===== src/rtl/itrx_aib_phy_pkg.sv =====
// Shared AIB PHY definitions: RX init sequencer state encoding and default training pattern.
package itrx_aib_phy_pkg;

  typedef enum logic [2:0] {
    StIdle    = 3'd0,
    StWaitClk = 3'd1,
    StRel1    = 3'd2,
    StRel0    = 3'd3,
    StCheck   = 3'd4,
    StReady   = 3'd5,
    StFail    = 3'd6
  } rx_init_state_e;

  localparam logic [1:0] TrnPatDefault = 2'b10;

endpackage


===== src/rtl/itrx_aib_phy_sync_2ff.sv =====
// Two-flop synchronizer for a single-bit asynchronous level, reset to 0.
module itrx_aib_phy_sync_2ff (
  input  logic clk,
  input  logic rstn,
  input  logic d,
  output logic q
);

  logic meta_q;
  logic sync_q;

  always_ff @(posedge clk or negedge rstn) begin
    if (!rstn) begin
      meta_q <= 1'b0;
      sync_q <= 1'b0;
    end else begin
      meta_q <= d;
      sync_q <= meta_q;
    end
  end

  assign q = sync_q;

endmodule


===== src/rtl/itrx_aib_phy_rx_init_seq.sv =====
// RX buffer bring-up sequencer: staged idat1/idat0 reset release, then training-pattern check
// with bounded retries. All outputs come straight from flops.
module itrx_aib_phy_rx_init_seq
  import itrx_aib_phy_pkg::*;
#(
  parameter int unsigned CLK_WAIT_CYC = 16,
  parameter int unsigned SETTLE_CYC   = 4,
  parameter int unsigned MATCH_CNT    = 8,
  parameter int unsigned WINDOW_CYC   = 32,
  parameter int unsigned MAX_RETRY    = 3,
  parameter logic [1:0]  TRN_PAT      = TrnPatDefault
) (
  input  logic       clk,
  input  logic       rstn,
  input  logic       rx_en,
  input  logic       rx_clk_ok,
  input  logic       ubump_rx_1q,
  input  logic       ubump_rx_0ql,
  output logic       rxd0_irstb,
  output logic       rxd1_irstb,
  output logic       rx_ready,
  output logic       rx_fail,
  output logic [2:0] state_dbg
);

  localparam int unsigned PhaseMax = (CLK_WAIT_CYC > SETTLE_CYC) ? CLK_WAIT_CYC : SETTLE_CYC;
  localparam int unsigned PhaseW   = $clog2(PhaseMax + 1);
  localparam int unsigned MatchW   = $clog2(MATCH_CNT + 1);
  localparam int unsigned WinW     = $clog2(WINDOW_CYC + 1);
  localparam int unsigned RetryW   = $clog2(MAX_RETRY + 1);

  rx_init_state_e    state_q, state_d;
  logic [PhaseW-1:0] phase_q, phase_d;
  logic [MatchW-1:0] match_q, match_d;
  logic [WinW-1:0]   win_q, win_d;
  logic [RetryW-1:0] retry_q, retry_d;
  logic              rxd0_q, rxd0_d, rxd1_q, rxd1_d, ready_q, ready_d, fail_q, fail_d;
  logic              clk_ok;
  logic              pat_ok;

  itrx_aib_phy_sync_2ff u_clk_ok_sync (
    .clk  (clk),
    .rstn (rstn),
    .d    (rx_clk_ok),
    .q    (clk_ok)
  );

  assign pat_ok = ({ubump_rx_1q, ubump_rx_0ql} == TRN_PAT);

  always_ff @(posedge clk or negedge rstn) begin
    if (!rstn) begin
      state_q <= StIdle;
      phase_q <= '0;
      match_q <= '0;
      win_q   <= '0;
      retry_q <= '0;
    end else begin
      state_q <= state_d;
      phase_q <= phase_d;
      match_q <= match_d;
      win_q   <= win_d;
      retry_q <= retry_d;
    end
  end

  always_comb begin
    state_d = state_q;
    phase_d = phase_q;
    match_d = match_q;
    win_d   = win_q;
    retry_d = retry_q;
    unique case (state_q)
      StIdle: begin
        if (rx_en && clk_ok) state_d = StWaitClk;
      end
      StWaitClk: begin
        if (phase_q >= PhaseW'(CLK_WAIT_CYC - 1)) begin
          state_d = StRel1;
          phase_d = '0;
        end else begin
          phase_d = phase_q + 1'b1;
        end
      end
      StRel1: begin
        if (phase_q >= PhaseW'(SETTLE_CYC - 1)) begin
          state_d = StRel0;
          phase_d = '0;
        end else begin
          phase_d = phase_q + 1'b1;
        end
      end
      StRel0: begin
        if (phase_q >= PhaseW'(SETTLE_CYC - 1)) begin
          state_d = StCheck;
          phase_d = '0;
          match_d = '0;
          win_d   = '0;
        end else begin
          phase_d = phase_q + 1'b1;
        end
      end
      StCheck: begin
        if (!pat_ok) begin
          match_d = '0;
        end else if (match_q < MatchW'(MATCH_CNT)) begin
          match_d = match_q + 1'b1;
        end
        if (win_q < WinW'(WINDOW_CYC)) win_d = win_q + 1'b1;
        // A completed match takes precedence over a window expiring in the same cycle.
        if (match_q >= MatchW'(MATCH_CNT)) begin
          state_d = StReady;
        end else if (win_q >= WinW'(WINDOW_CYC - 1)) begin
          if (retry_q < RetryW'(MAX_RETRY)) retry_d = retry_q + 1'b1;
          phase_d = '0;
          state_d = (retry_d == RetryW'(MAX_RETRY)) ? StFail : StWaitClk;
        end
      end
      StReady: begin
        if (!clk_ok) state_d = StIdle;
      end
      StFail: begin
        state_d = StFail;
      end
      default: state_d = StIdle;
    endcase

    if (!clk_ok && (state_q inside {StWaitClk, StRel1, StRel0, StCheck})) state_d = StIdle;
    if (!rx_en) state_d = StIdle;

    // IDLE always holds cleared counters so every bring-up starts from zero.
    if (state_d == StIdle) begin
      phase_d = '0;
      match_d = '0;
      win_d   = '0;
      retry_d = '0;
    end
  end

  // Outputs decode the next state so the registered values line up with state_q.
  always_comb begin
    rxd1_d  = state_d inside {StRel1, StRel0, StCheck, StReady};
    rxd0_d  = state_d inside {StRel0, StCheck, StReady};
    ready_d = (state_d == StReady);
    fail_d  = (state_d == StFail);
  end

  always_ff @(posedge clk or negedge rstn) begin
    if (!rstn) begin
      rxd0_q  <= 1'b0;
      rxd1_q  <= 1'b0;
      ready_q <= 1'b0;
      fail_q  <= 1'b0;
    end else begin
      rxd0_q  <= rxd0_d;
      rxd1_q  <= rxd1_d;
      ready_q <= ready_d;
      fail_q  <= fail_d;
    end
  end

  assign rxd0_irstb = rxd0_q;
  assign rxd1_irstb = rxd1_q;
  assign rx_ready   = ready_q;
  assign rx_fail    = fail_q;
  assign state_dbg  = state_q;

endmodule

===== config.mk =====
export PLATFORM = ihp-sg13g2
export DESIGN_NAME = itrx_aib_phy_rx_init_seq
export DESIGN_NICKNAME = d
export VERILOG_FILES = /design/src/rtl/itrx_aib_phy_pkg.sv /design/src/rtl/itrx_aib_phy_sync_2ff.sv /design/src/rtl/itrx_aib_phy_rx_init_seq.sv
export SDC_FILE = /design/constraint.sdc
export NUM_CORES = 1
export LEC_CHECK = 0
export ABC_AREA = 1
export BUFFER_PORTS_ARGS = -buffer_cell sg13g2_buf_2
export CAP_MARGIN = 20
export CORE_MARGIN = 17
export CORE_UTILIZATION = 35
export CTS_CLUSTER_SIZE = 5
export DETAILED_ROUTE_END_ITERATION = 12
export GPL_TIMING_DRIVEN = 0
export SKIP_CTS_REPAIR_TIMING = 1
export SLEW_MARGIN = 20
export SYNTH_ARGS = -nofsm -noshare
export SYNTH_HDL_FRONTEND = slang
export SYNTH_SLANG_ARGS = --single-unit

===== constraint.sdc =====
create_clock -name clk -period 2.4 [get_ports clk]
set_clock_uncertainty 0.05 [all_clocks]
set_input_delay 0.12 -clock clk [delete_from_list [all_inputs] [get_ports clk]]
set_output_delay 0.12 -clock clk [all_outputs]
set_load 0.05 [all_outputs]

## Yosys cells after proc, flatten, opt, wreduce, memory -nomap -nowiden

Cells that the tools add are included.

| operators by class | value |
|---|---|
| bitwise gates (word level) | 0 |
| add/subtract/negate cells | 4 |
| order comparisons | 7 |
| shift-type cells | 0 |
| reductions and logical operators | 17 |
| mux-type cells | 34 |
| div/mod/pow operators | 0 |
| eq/ne operators | 19 |
| $mul | 0 |

Operators by type and width:

| operator | count |
|---|---|
| $mux W3 | 10 |
| $mux W5 | 5 |
| $pmux W3 S7 | 1 |
| $eq A3 B3 Y1 const B | 6 |
| $mux W6 | 3 |
| $mux W2 | 8 |
| $mux W4 | 4 |
| $pmux W5 S3 | 1 |
| $eq A3 B2 Y1 const B | 4 |
| $ne A3 B2 Y1 const B | 4 |
| $pmux W6 S2 | 1 |
| $reduce_and A3 Y1 | 4 |
| $reduce_bool A4 Y1 | 3 |
| $pmux W4 S2 | 1 |
| $add A6 B1 Y6 const B | 1 |
| $ge A6 B5 Y1 const B | 1 |
| $logic_not A3 Y1 | 2 |
| $lt A6 B6 Y1 const B | 1 |
| $reduce_bool A3 Y1 | 2 |
| $add A5 B1 Y5 const B | 1 |
| $ge A5 B2 Y1 const B | 1 |
| $ge A5 B4 Y1 const B | 1 |
| $add A4 B1 Y4 const B | 1 |
| $eq A2 B2 Y1 const B | 2 |
| 11 further kinds | 13 |

| word-level totals | value |
|---|---|
| register bits | 26 |
| ROM bits | 0 |
| memories | 0 |
| output and inout bits | 7 |
| bits in latches | 0 |
| memory bits (writable) | 0 |

## Depth between registers and ports, before layout

Gate-level depths: netlist of run 1.

| logic depth | value |
|---|---|
| word-level depth | 15 |
| gate-level depth with buffers | 16 |

## By module

Synthesis of run 1 repeated with hierarchy kept, for this count alone.

| unflattened totals | value |
|---|---|
| cell total of the unflattened synthesis | 181 |
| area total of the unflattened synthesis | 2556.5 µm² |

By module, submodules not included:

| module | area an instance (µm²) | instances | cells each |
|---|---|---|---|
| itrx_aib_phy_rx_init_seq | 2458.5 | 1 | 179 |
| itrx_aib_phy_sync_2ff | 98.0 | 1 | 2 |

## Worst setup path before layout of run 1

No wires, ideal clock.

| timing | value |
|---|---|
| path kind | register to register |
| from | register state_q[0], in the netlist state_dbg[0] |
| to | register match_q[0] |
| path buffers | 1 |
| path slack | 811 ps |
| stages on the path, launching flop included | 15 |
| arrival time | 1422 ps |
| required time | 2233 ps |
| cells stage by stage | dfrbpq_1 inv_1 nor3_1 nor2b_1 nor2_1 nor2_1 nor2_1 nand2_2 nand2_1 nand3_1 buf_8 nand3_1 nand2_2 nand2_1 nand2_1 |

| between the ends | value |
|---|---|
| cells in the longest elaborated chain, start to end | 8 |

Ends and longest elaborated chain:

| element | line | source |
|---|---|---|
| from (decl) | itrx_aib_phy_rx_init_seq.sv:32 | `rx_init_state_e state_q, state_d;` |
| from (signal assigned) | itrx_aib_phy_rx_init_seq.sv:52 | `state_q <= StIdle;` |
| from (signal assigned) | itrx_aib_phy_rx_init_seq.sv:58 | `state_q <= state_d;` |
| $mux W3, or another cell as far along | itrx_aib_phy_rx_init_seq.sv:112 | `end else if (win_q >= WinW'(WINDOW_CYC - 1)) begin` |
| $mux W3 / $reduce_bool A4 Y1 (equally long branches) | itrx_aib_phy_rx_init_seq.sv:110, itrx_aib_phy_rx_init_seq.sv:127 |  |
| $pmux W3 S7 / $logic_and A1 B1 Y1 (equally long branches) | itrx_aib_phy_rx_init_seq.sv:72, itrx_aib_phy_rx_init_seq.sv:127 |  |
| $mux W3 | itrx_aib_phy_rx_init_seq.sv:127 | `if (!clk_ok && (state_q inside {StWaitClk, StRel1, StRel0, StCheck})) state_d = StIdle;` |
| $mux W3 | itrx_aib_phy_rx_init_seq.sv:128 | `if (!rx_en) state_d = StIdle;` |
| $logic_not A3 Y1 | itrx_aib_phy_rx_init_seq.sv:131 | `if (state_d == StIdle) begin` |
| $ne A4 B3 Y1 (no source line), or another cell as far along | n/a |  |
| $reduce_and A3 Y1 (no source line) | n/a |  |
| to (signal assigned) | itrx_aib_phy_rx_init_seq.sv:60 | `match_q <= match_d;` |
| to (decl) | itrx_aib_phy_rx_init_seq.sv:34 | `logic [MatchW-1:0] match_q, match_d;` |

Parallel ways exist; a longest one is shown, timed or not.
A chain may end at the register's enable or synchronous reset.

## Worst setup path after layout of run 1

| timing | value |
|---|---|
| from | register state_q[2], in the netlist state_dbg[2] |
| to | register win_q[5] |

| between the ends | value |
|---|---|
| cells in the longest elaborated chain, start to end | 8 |

Ends and longest elaborated chain:

| element | line | source |
|---|---|---|
| $mux W3, or another cell as far along | itrx_aib_phy_rx_init_seq.sv:112 |  |
| $mux W3 / $reduce_bool A4 Y1 (equally long branches) | itrx_aib_phy_rx_init_seq.sv:110, itrx_aib_phy_rx_init_seq.sv:127 |  |
| $pmux W3 S7 / $logic_and A1 B1 Y1 (equally long branches) | itrx_aib_phy_rx_init_seq.sv:72, itrx_aib_phy_rx_init_seq.sv:127 |  |
| $mux W3 | itrx_aib_phy_rx_init_seq.sv:127 |  |
| $mux W3 | itrx_aib_phy_rx_init_seq.sv:128 |  |
| $logic_not A3 Y1 | itrx_aib_phy_rx_init_seq.sv:131 |  |
| $ne A3 B2 Y1 (no source line) / $reduce_bool A3 Y1 (equally long branches) | n/a |  |
| $reduce_and A3 Y1 (no source line) | n/a |  |
| to (signal assigned) | itrx_aib_phy_rx_init_seq.sv:61 | `win_q <= win_d;` |
| to (decl) | itrx_aib_phy_rx_init_seq.sv:35 | `logic [WinW-1:0] win_q, win_d;` |

Parallel ways exist; a longest one is shown, timed or not.

==> results of run 1 <==
-- placed cells by master (no fill, tap or decap), drive strengths merged --
cell / count
inv: 22
a21oi: 4
xor2: 1
o21ai: 3
a22oi: 1
nor3: 9
dfrbpq: 25
nor2: 18
and2: 5
nand2: 57
nand3: 20
nor4: 1
xnor2: 4
nand2b: 5
nand4: 2
nor2b: 8
buf: 26
dlygate4sd3: 1
-- power by group through the flow --
stage	combinational [uW]	sequential [uW]	clock, uW
floorplan	16.2	574	0
detailed placement	31.5	573	0
global placement	29.2	573	0
global route	35.9	565	195
finish	32.0	565	174
CTS	31.6	565	181
-- routing by layer --
metal | share of wire, % | GRT usage, % | up-vias | routed length, um
Metal1 | - | - | 657 | -
Metal2 | 56 | 10.8 | 515 | 2260
Metal3 | 43 | 6.61 | 14 | 1770
Metal4 | 0.98 | 0 | 0 | 40
Metal5 | 0 | 0 | - | 0
-- critical path, cell delays in order (launching register included) --
cell and delay [ns]:
sg13g2_dfrbpq_1 0.20, sg13g2_buf_1 0.16, sg13g2_inv_1 0.07, sg13g2_nor3_2 0.23
sg13g2_nor2_1 0.11, sg13g2_o21ai_1 0.10, sg13g2_inv_1 0.09, sg13g2_nand2_2 0.07
sg13g2_nand3_1 0.12, sg13g2_buf_8 0.11, sg13g2_nand2_2 0.07, sg13g2_buf_8 0.09
sg13g2_buf_1 0.17, sg13g2_nand2b_2 0.07, sg13g2_a22oi_1 0.09
-- worst max path at each step --
stage	startpoint	endpoint	slack, ns	cells past startpoint
after detailed placement	state_dbg[2]	win_q[5]	0.47	14
after global placement	win_q[0]	win_q[4]	0.74	15
after CTS	state_dbg[2]	win_q[5]	0.45	14
after global routing	state_dbg[2]	win_q[5]	0.27	14
after floorplan	state_dbg[0]	match_q[0]	0.81	14
final	state_dbg[2]	win_q[5]	0.47	14
-- area by class of cell --
type	count	share of cell area (%)
clock buffers	5	2.53
clock inverters	3	0.570
plain buffers	2	1.65
multi-input cells	138	42.7
inverters	19	3.67
flip-flops and latches	25	42.7
repair buffers	20	6.14
-- Yosys cell counts --
cell / count
sg13g2_nor3_1: 6
sg13g2_dfrbpq_1: 25
sg13g2_nand2_1: 45
sg13g2_a22oi_1: 1
sg13g2_nand2b_2: 1
sg13g2_nor3_2: 3
sg13g2_nor2_1: 18
sg13g2_xnor2_1: 4
sg13g2_buf_8: 2
sg13g2_o21ai_1: 3
sg13g2_nand3_1: 20
sg13g2_nor2b_2: 1
sg13g2_nor4_1: 1
sg13g2_inv_1: 18
sg13g2_nand4_1: 2
sg13g2_and2_1: 5
sg13g2_nand2_2: 12
sg13g2_nor2b_1: 7
sg13g2_nand2b_1: 4
sg13g2_inv_2: 1
sg13g2_xor2_1: 1
sg13g2_a21oi_1: 4
-- cells by family (layout without fill, tap and decap cells) --
group | count (synthesis) | after routing | synth area share (%)
buffers and inverters | 21 | 49 | 5.86
AND/OR/NAND/NOR | 125 | 125 | 41.4
flip-flops | 25 | 25 | 47.1
AO/OA/AOI/OAI | 8 | 8 | 2.86
XOR/XNOR | 5 | 5 | 2.79
-- registers in the layout, indices dropped and copies added (netlist names), 2 cells and up --
signal,count
retry_q,2
match_q,4
win_q,6
state_dbg,3
phase_q,4
-- stage by stage --
stage	hold slack, ns	instances
after floorplan	0.102	184
after global placement	0.142	196
after detailed placement	0.136	203
after CTS	-0.0541	211
after global routing	0.166	212
final	0.152	212
==> impl_metrics.sql, run 1 <==
INSERT INTO impl_metrics (metric_group, metric, value, unit) VALUES
('setup_path', 'cp.required', '2.41', 'ns'),
('layout', 'utilization', '40.1', '%'),
('setup_path', 'crit_fanout', '8', ''),
('floorplan', 'die_h', '120', 'um'),
('power', 'irDropWorstVdd', '1.59', 'mV'),
('floorplan', 'placeableCoreArea', '0.00715', 'mm2'),
('global_route', 'via_count_of_the_first_global_routing_pass', '1215', ''),
('setup_path', 'crit_path_start_kind', 'register', ''),
('cts', 'cts.htree.levels', '2', ''),
('cts', 'insertion_delay', '0.20', 'ns'),
('timing', 'max_freq', '519', 'MHz'),
('layout', 'design_area', '0.00287', 'mm2'),
('timing', 'finalCritPeriodShare', '80.2', '%'),
('floorplan', 'start_util', '36.4', '%'),
('timing', 'setup_viol', '0', ''),
('timing', 'fanout_violations', '0', ''),
('setup_path', 'crit_arrival', '1.94', 'ns'),
('floorplan', 'floorplan.die.width', '120', 'um'),
('routing', 'dr.first_iter.drc_count', '79', ''),
('floorplan', 'n_tap_cell', '0', ''),
('power', 'switching_share_of_power', '14.8', '%'),
('run_status', 'run_status', 'finished clean', ''),
('run', 'maxCapViolations', '0', ''),
('yosys', 'netlist_top_cells_area', 'sg13g2_dfrbpq_1, sg13g2_nand2_1, sg13g2_nand3_1, sg13g2_nand2_2, sg13g2_nor2_1', ''),
('layout', 'drive_above_1_share', '17.5', '%'),
('layout', 'area.sequential', '0.00122', 'mm2'),
('floorplan', 'die_area', '0.0145', 'mm2'),
('global_route', 'grt_start_max_net_pins', '9', ''),
('setup_path', 'timing.setup.critical_path_class', 'register to register', ''),
('global_route', 'gr-total-overflow', '0', ''),
('yosys', 'syn-cell-area', '0.00260', 'mm2'),
('routing', 'route.detailed.vias_per_inst', '5.59', ''),
('power', 'total_switching_power', '114', 'uW'),
('setup_path', 'end_kind', 'register', ''),
('routing', 'routed_wirelength_normalized_by_instance_count', '19.2', 'um'),
('layout', 'fin_nets', '217', ''),
('worst_hold_path', 'terminating_pin_of_the_worst_hold_path', 'u_clk_ok_sync.q', ''),
('placed_design', 'place_hpwl', '3050', 'um'),
('placed_design', 'placement.io_buffers', '12', ''),
('timing', 'final_tns_setup', '0', 'ns'),
('layout', 'layout.filler_cells', '454', ''),
('layout', 'antenna-diode-count', '0', ''),
('routing', 'via_count', '1186', ''),
('timing', 'hold_fails_final_rpt', '0', ''),
('timing', 'final.setup.worst_slack', '0.474', 'ns'),
('cts', 'clock_slew_at_the_register_clock_pins_of_the_worst_setup_and_hold_paths', '0.05', 'ns'),
('setup_path', 'worst_r2r_endpoint', 'win_q[5]', ''),
('setup_path', 'worstRegToRegCells', '14', ''),
('power', 'seq_power_share', '73.3', '%'),
('placed_design', 'placement.setup.worst_slack', '0.466', 'ns'),
('yosys', 'synth_sequential_area_ratio', '47.1', '%'),
('yosys', 'synthCells', '184', ''),
('routing', 'route.detailed.drc', '0', ''),
('yosys', 'synth_top_area_share', '47.1', '%'),
('worst_hold_path', 'worstHoldPathCells', '0', ''),
('power', 'power.share.combinational', '4.2', '%'),
('worst_hold_path', 'timing.hold.worst.class', 'register to register', ''),
('cts', 'cts_buffer_depth', '2', ''),
('placed_design', 'routability_congestion_estimate_from_global_placement', '0.471', ''),
('floorplan', 'placement_rows', '22', ''),
('yosys', 'synth.ff_latch_count', '25', ''),
('timing', 'drv_slew', '0', ''),
('placed_design', 'placed_area', '0.00276', 'mm2'),
('yosys', 'post_synth.cell_area_avg', '14.1', 'um2'),
('power', 'power.density', '269', 'mW/mm2'),
('layout', 'area_grow_syn2layout', '10.2', '%'),
('power', 'cellLeakagePower', '0.279', 'uW'),
('yosys', 'yosysTopAreaCell', 'sg13g2_dfrbpq_1', ''),
('yosys', 'synth_cell_types', '22', ''),
('floorplan', 'top_level_ports', '13', ''),
('power', 'p_clk_share', '22.5', '%');
Note: power is estimated with default switching activity, not from simulation.
==> run 2, diff against run 1 <==
clock period = 1.93 ns   (was 2.4 ns; I/O delays follow)
==> impl_metrics.sql, run 2 (synthesis results as in run 1) <==
INSERT INTO impl_metrics (metric_group, metric, value, unit) VALUES
('setup_path', 'end_kind', 'register', ''),
('timing', 'period_needed', '1.78', 'ns'),
('floorplan', 'start_util', '36.4', '%'),
('power', 'irDropWorstVdd', '1.98', 'mV'),
('routing', 'via_count', '1210', ''),
('layout', 'utilization', '40.9', '%'),
('run', 'maxCapViolations', '0', ''),
('timing', 'hold_fails_final_rpt', '0', ''),
('power', 'power.internal', '816', 'uW'),
('layout', 'antenna-diode-count', '0', ''),
('floorplan', 'placeableCoreArea', '0.00715', 'mm2'),
('floorplan', 'die_h', '120', 'um'),
('setup_path', 'timing.setup.critical_path_class', 'register to register', ''),
('global_route', 'grt-busiest-layer', 'Metal2', ''),
('cts', 'cts_buffer_depth', '2', ''),
('timing', 'tightest_slew', '0.245', 'ns'),
('routing', 'route.detailed.drc', '0', ''),
('worst_hold_path', 'timing.hold.worst.class', 'input port to register', ''),
('floorplan', 'placement_rows', '22', ''),
('timing', 'setup_viol', '0', ''),
('timing', 'finalCritPeriodShare', '92.4', '%'),
('timing', 'fanout_violations', '0', ''),
('global_route', 'via_count_of_the_first_global_routing_pass', '1215', ''),
('placed_design', 'place_hpwl', '3050', 'um'),
('global_route', 'antenna_found_initial', '0', ''),
('power', 'switching_share_of_power', '15.0', '%'),
('timing', 'final.setup.worst_slack', '0.147', 'ns'),
('layout', 'layout.cells.most_common', 'sg13g2_nand2_1', ''),
('global_route', 'grt_start_max_net_pins', '9', ''),
('cts', 'tritoncts_clock_tree', 'built', ''),
('placed_design', 'placement.setup.worst_slack', '-0.00411', 'ns'),
('cts', 'clock_sink_count', '25', ''),
('setup_path', 'crit_fanout', '8', ''),
('routing', 'wl', '4130', 'um'),
('routing', 'route.detailed.vias_per_inst', '5.53', ''),
('global_route', 'gr-total-overflow', '0', ''),
('power', 'power.density', '329', 'mW/mm2'),
('cts', 'numCtsBuffers', '5', ''),
('global_route', 'total_grt_usage', '4.23', '%'),
('routing', 'antenna_left', '0', ''),
('floorplan', 'n_tap_cell', '0', ''),
('power', 'seq_power_share', '73.2', '%'),
('floorplan', 'die_area', '0.0145', 'mm2'),
('run_status', 'run_status', 'finished clean', ''),
('cts', 'cts.htree.levels', '2', ''),
('power', 'p_clk_share', '22.7', '%'),
('layout', 'layout_common_cells', 'sg13g2_nand2_1, sg13g2_dfrbpq_1, sg13g2_inv_1', ''),
('timing', 'max_freq', '561', 'MHz'),
('cts', 'clock_slew_at_the_register_clock_pins_of_the_worst_setup_and_hold_paths', '0.05', 'ns'),
('cts', 'insertion_delay', '0.20', 'ns'),
('layout', 'area_grow_syn2layout', '12.2', '%'),
('timing', 'drv_slew', '0', ''),
('setup_path', 'crit_arrival', '1.80', 'ns'),
('global_route', 'global_route.usage.metal2', '10.8', '%'),
('floorplan', 'top_level_ports', '13', ''),
('setup_path', 'cp.required', '1.95', 'ns'),
('timing', 'slew-limit-headroom', '90.2', '%'),
('timing', 'final_tns_setup', '0', 'ns'),
('power', 'cellLeakagePower', '0.278', 'uW'),
('power', 'power.share.combinational', '4.2', '%'),
('routing', 'detailed_router_iteration_count_before_antenna_repair', '4', ''),
('placed_design', 'placement.io_buffers', '12', ''),
('layout', 'regs_by_ff_count', 'win_q: 6 flops, match_q: 4 flops, phase_q: 4 flops', ''),
('placed_design', 'routability_congestion_estimate_from_global_placement', '0.471', ''),
('setup_path', 'crit_path_start_kind', 'register', ''),
('cts', 'cts-root-buf', 'sg13g2_buf_4', ''),
('global_route', 'grt_metal4_use', '0', '%'),
('routing', 'dr.first_iter.drc_count', '86', ''),
('power', 'fin_total_pwr', '961', 'uW'),
('global_route', 'grt_first_pass_wirelength', '6740', 'um'),
('floorplan', 'floorplan.die.width', '120', 'um'),
('layout', 'top_register', 'win_q', ''),
('routing', 'routed_wirelength_normalized_by_instance_count', '18.9', 'um'),
('layout', 'fin_nets', '224', ''),
('power', 'total_switching_power', '144', 'uW'),
('layout', 'drive_above_1_share', '17.4', '%'),
('layout', 'max_ffs_per_register', '6', ''),
('global_route', 'globalRoutemetal3Util', '6.61', '%');
==> run 2: cell count changes in the layout (fill, tap and decap cells not counted) <==
cell and change:
sg13g2_buf_1 +6, sg13g2_buf_2 +1
==> run 2: metrics by stage <==
| step | hold WS, ns | instance area (um2) | std cells |
|---|---|---|---|
| global route | 0.159 | 2920 | 219 |
| CTS | -0.0776 | 2850 | 211 |
| detailed placement | 0.136 | 2760 | 203 |
| global placement | 0.138 | 2710 | 196 |
| finish | 0.143 | 2920 | 219 |
| floorplan | 0.0787 | 2600 | 184 |
==> run 2: power by group through the flow <==
| stage | combinational (uW) | sequential [uW] | clock, uW |
|---|---|---|---|
| 2_1_floorplan | 20.2 | 714 | 0 |
| 3_3_place_gp | 36.3 | 713 | 0 |
| 3_5_place_dp | 39.2 | 713 | 0 |
| 4_1_cts | 39.3 | 702 | 226 |
| 5_1_grt | 45.0 | 702 | 242 |
| 6_report | 40.2 | 703 | 218 |
==> run 2: worst max-delay path: stages, from the launching register on <==
cell,delay [ns]
sg13g2_dfrbpq_1,0.20
sg13g2_buf_1,0.16
sg13g2_inv_1,0.07
sg13g2_nor3_2,0.17
sg13g2_buf_1,0.12
sg13g2_and2_1,0.10
sg13g2_nand2_1,0.06
sg13g2_nand2_1,0.07
sg13g2_nand2_2,0.07
sg13g2_nand3_1,0.07
sg13g2_buf_8,0.09
sg13g2_nand2_2,0.11
sg13g2_buf_8,0.11
sg13g2_buf_2,0.12
sg13g2_a22oi_1,0.10
==> run 2: path summary, 6_finish.rpt <==
check | startpoint | end | slack (ns) | cells past startpoint
min | rx_en | state_dbg[2] | 0.14 | 5
max reg2reg | state_dbg[2] | win_q[5] | 0.15 | 14
min reg2reg | u_clk_ok_sync.meta_q | u_clk_ok_sync.q | 0.15 | 0
max | state_dbg[2] | win_q[5] | 0.15 | 14
min in group asynchronous | rstn | match_q[3] | 0.19 | 2
max in group asynchronous | rstn | retry_q[1] | 1.32 | 3
==> run 2: final cells by class <==
class	instances	area, um2
Buffer	2	47.2
Clock buffer	5	72.6
Clock inverter	3	16.3
Fill cell	445	4230
Inverter	19	105
Multi-Input combinational cell	138	1220
Sequential cell	25	1220
Timing Repair Buffer	27	229
==> run 2: metal layers <==
layer   routed length [um]  up-vias
Metal5                   0        -
Metal4                  51        0
Metal3                1780       14
Metal2                2290      523
Metal1                   -      673
==> run 3, diff against run 2 <==
CELL_PAD_IN_SITES_DETAIL_PLACEMENT = 1   (was unset)
CELL_PAD_IN_SITES_GLOBAL_PLACEMENT = 2   (was unset)
PLACE_DENSITY_LB_ADDON = 0.1   (was unset)
==> impl_metrics.sql, run 3 (synthesis results as in run 1) <==
INSERT INTO impl_metrics (metric_group, metric, value, unit) VALUES
('global_route', 'grt_start_max_net_pins', '9', ''),
('worst_hold_path', 'hp-start', 'rx_en', ''),
('setup_path', 'number_of_buffer_and_inverter_stages_on_the_critical_path', '4', ''),
('power', 'cellLeakagePower', '0.253', 'uW'),
('timing', 'slew-limit-headroom', '89.4', '%'),
('timing', 'setup_viol', '0', ''),
('run', 'maxCapViolations', '0', ''),
('floorplan', 'die_area', '0.0145', 'mm2'),
('layout', 'fin_nets', '221', ''),
('cts', 'cts-root-buf', 'sg13g2_buf_4', ''),
('timing', 'max_freq', '565', 'MHz'),
('routing', 'wl', '4790', 'um'),
('setup_path', 'crit_start', 'win_q[1]', ''),
('layout', 'layout_common_cells', 'sg13g2_nand2_1, sg13g2_dfrbpq_1, sg13g2_inv_1', ''),
('setup_path', 'cpPeakStageDelay', '0.22', 'ns'),
('cts', 'insertion_delay', '0.20', 'ns'),
('layout', 'area_grow_syn2layout', '12.1', '%'),
('setup_path', 'worst-r2r-setup-slack', '0.16', 'ns'),
('layout', 'top_register', 'win_q', ''),
('timing', 'hold_fails_final_rpt', '0', ''),
('routing', 'dr_wl_metal4', '9', 'um'),
('timing', 'period_needed', '1.77', 'ns'),
('cts', 'numCtsBuffers', '5', ''),
('global_route', 'grt_first_pass_wirelength', '7690', 'um'),
('floorplan', 'placement_rows', '22', ''),
('routing', 'routed_wirelength_normalized_by_instance_count', '22.2', 'um'),
('layout', 'drive_above_1_share', '19.0', '%'),
('routing', 'wirelength_metal2', '2720', 'um'),
('layout', 'multiInputGateArea', '0.00123', 'mm2'),
('setup_path', 'end_kind', 'register', ''),
('routing', 'route.detailed.drc', '0', ''),
('cts', 'tritoncts_clock_tree', 'built', ''),
('setup_path', 'critical_path.endpoint', 'win_q[3]', ''),
('layout', 'area.sequential', '0.00123', 'mm2'),
('setup_path', 'crit_fanout', '8', ''),
('power', 'power.density', '332', 'mW/mm2'),
('layout', 'layout.cells.most_common', 'sg13g2_nand2_1', ''),
('setup_path', 'timing.critical_path.slowest_stage_cell', 'sg13g2_dfrbpq_1', ''),
('floorplan', 'placeableCoreArea', '0.00715', 'mm2'),
('worst_hold_path', 'timing.hold.worst.class', 'input port to register', ''),
('floorplan', 'die_h', '120', 'um'),
('routing', 'dr.first_iter.drc_count', '53', ''),
('layout', 'design_area', '0.00292', 'mm2'),
('timing', 'fanout_violations', '0', ''),
('power', 'irDropWorstVdd', '2.54', 'mV'),
('floorplan', 'floorplan.die.width', '120', 'um'),
('setup_path', 'critical_path_cell_count', '18', ''),
('layout', 'regs_by_ff_count', 'win_q: 6 flops, match_q: 4 flops, phase_q: 4 flops', ''),
('routing', 'detailed_router_iteration_count_before_antenna_repair', '3', ''),
('layout', 'antenna-diode-count', '0', ''),
('cts', 'clock_slew_at_the_register_clock_pins_of_the_worst_setup_and_hold_paths', '0.05', 'ns'),
('timing', 'drv_slew', '0', ''),
('floorplan', 'start_util', '36.4', '%'),
('global_route', 'total_grt_usage', '4.82', '%'),
('timing', 'tightest_slew', '0.267', 'ns'),
('setup_path', 'cp.required', '1.96', 'ns'),
('floorplan', 'n_tap_cell', '0', ''),
('placed_design', 'placement.setup.worst_slack', '0.0193', 'ns'),
('routing', 'wire_length_on_metal3', '2050', 'um'),
('setup_path', 'timing.setup.critical_path_class', 'register to register', ''),
('timing', 'finalCritPeriodShare', '91.8', '%'),
('layout', 'utilization', '40.8', '%'),
('placed_design', 'placed_area', '0.00276', 'mm2'),
('placed_design', 'place_hpwl', '3640', 'um'),
('layout', 'layout.filler_cells', '532', ''),
('setup_path', 'reg2reg_start', 'win_q[1]', ''),
('global_route', 'gr-total-overflow', '0', ''),
('floorplan', 'top_level_ports', '13', ''),
('setup_path', 'worstRegToRegCells', '18', ''),
('run_status', 'run_status', 'finished clean', ''),
('setup_path', 'critical_path.cell_chain', 'nand2_2 > nor2b_2 > nand3_1 > buf_4 > nand2_2 > nand2_2 > nand2_1 > nand2_1 > nand2_1 > nand2_2 > nand2_1 > nand3_1 > buf_8 > nand2_2 > buf_8 > buf_4 > nand3_1 > nand2_1', ''),
('placed_design', 'routability_congestion_estimate_from_global_placement', '0.466', ''),
('routing', 'via_count', '1220', ''),
('cts', 'clock_sink_count', '25', ''),
('timing', 'final.setup.worst_slack', '0.159', 'ns'),
('cts', 'cts_buffer_depth', '2', ''),
('placed_design', 'placement.io_buffers', '12', ''),
('global_route', 'antenna_found_initial', '0', ''),
('layout', 'max_ffs_per_register', '6', ''),
('setup_path', 'worst_r2r_endpoint', 'win_q[3]', ''),
('global_route', 'via_count_of_the_first_global_routing_pass', '1315', ''),
('routing', 'antenna_left', '0', ''),
('setup_path', 'crit_arrival', '1.80', 'ns'),
('cts', 'cts.htree.levels', '2', ''),
('routing', 'route.detailed.vias_per_inst', '5.65', ''),
('setup_path', 'crit_path_start_kind', 'register', ''),
('setup_path', 'critPathTopFamily', 'simple AND/OR/NAND/NOR gates', '');
==> run 3: cell count changes in the layout (fill, tap and decap cells not counted), sizes merged <==
cell  change
buf       -3
==> run 3: report_power, final <==
part           total (uW)  switching, uW  internal, uW
clock network         224            123           101
logic                41.6           25.6          15.9
registers             702           2.25           700
total                 968            151           817
==> run 3: cell type report <==
cell class,count,share of cell area [%]
Sequential cell,25,42.1
Timing Repair Buffer,24,7.53
Inverter,19,3.61
Multi-Input combinational cell,138,42.1
Buffer,2,1.62
Clock buffer,5,2.49
Clock inverter,3,0.560
==> run 3: metal layers <==
| metal | track usage, % | vias up | part of all wire (%) |
|---|---|---|---|
| Metal1 | - | 664 | - |
| Metal2 | 11.7 | 552 | 57 |
| Metal3 | 7.97 | 4 | 43 |
| Metal4 | 0 | 0 | 0.19 |
| Metal5 | 0 | - | 0 |
==> run 3: worst min-delay path by stage <==
stage | cells after the start | to | slack, ns
detailed placement | 0 | u_clk_ok_sync.q | 0.14
floorplan | 0 | u_clk_ok_sync.meta_q | 0.08
global route | 5 | state_dbg[0] | 0.14
global placement | 0 | u_clk_ok_sync.q | 0.14
CTS | 1 | u_clk_ok_sync.meta_q | -0.07
finish | 5 | state_dbg[0] | 0.13
==> run 3: worst reg2reg max path: cells and delay by family, from the launching register on <==
| kind | cells | stage delay (ns) |
|---|---|---|
| buffers and inverters | 4 | 0.43 |
| DFF | 1 | 0.22 |
| and+or+nand+nor | 14 | 0.97 |
==> run 3: metrics by stage <==
step | cells | TNS, ns | hold WS [ns] | total power [uW]
6_report | 216 | 0 | 0.133 | 968
5_1_grt | 216 | -0.0245 | 0.141 | 1000
4_1_cts | 211 | -0.0106 | -0.0700 | 974
3_5_place_dp | 203 | 0 | 0.138 | 752
3_3_place_gp | 196 | 0 | 0.135 | 749
2_1_floorplan | 184 | 0 | 0.0787 | 734
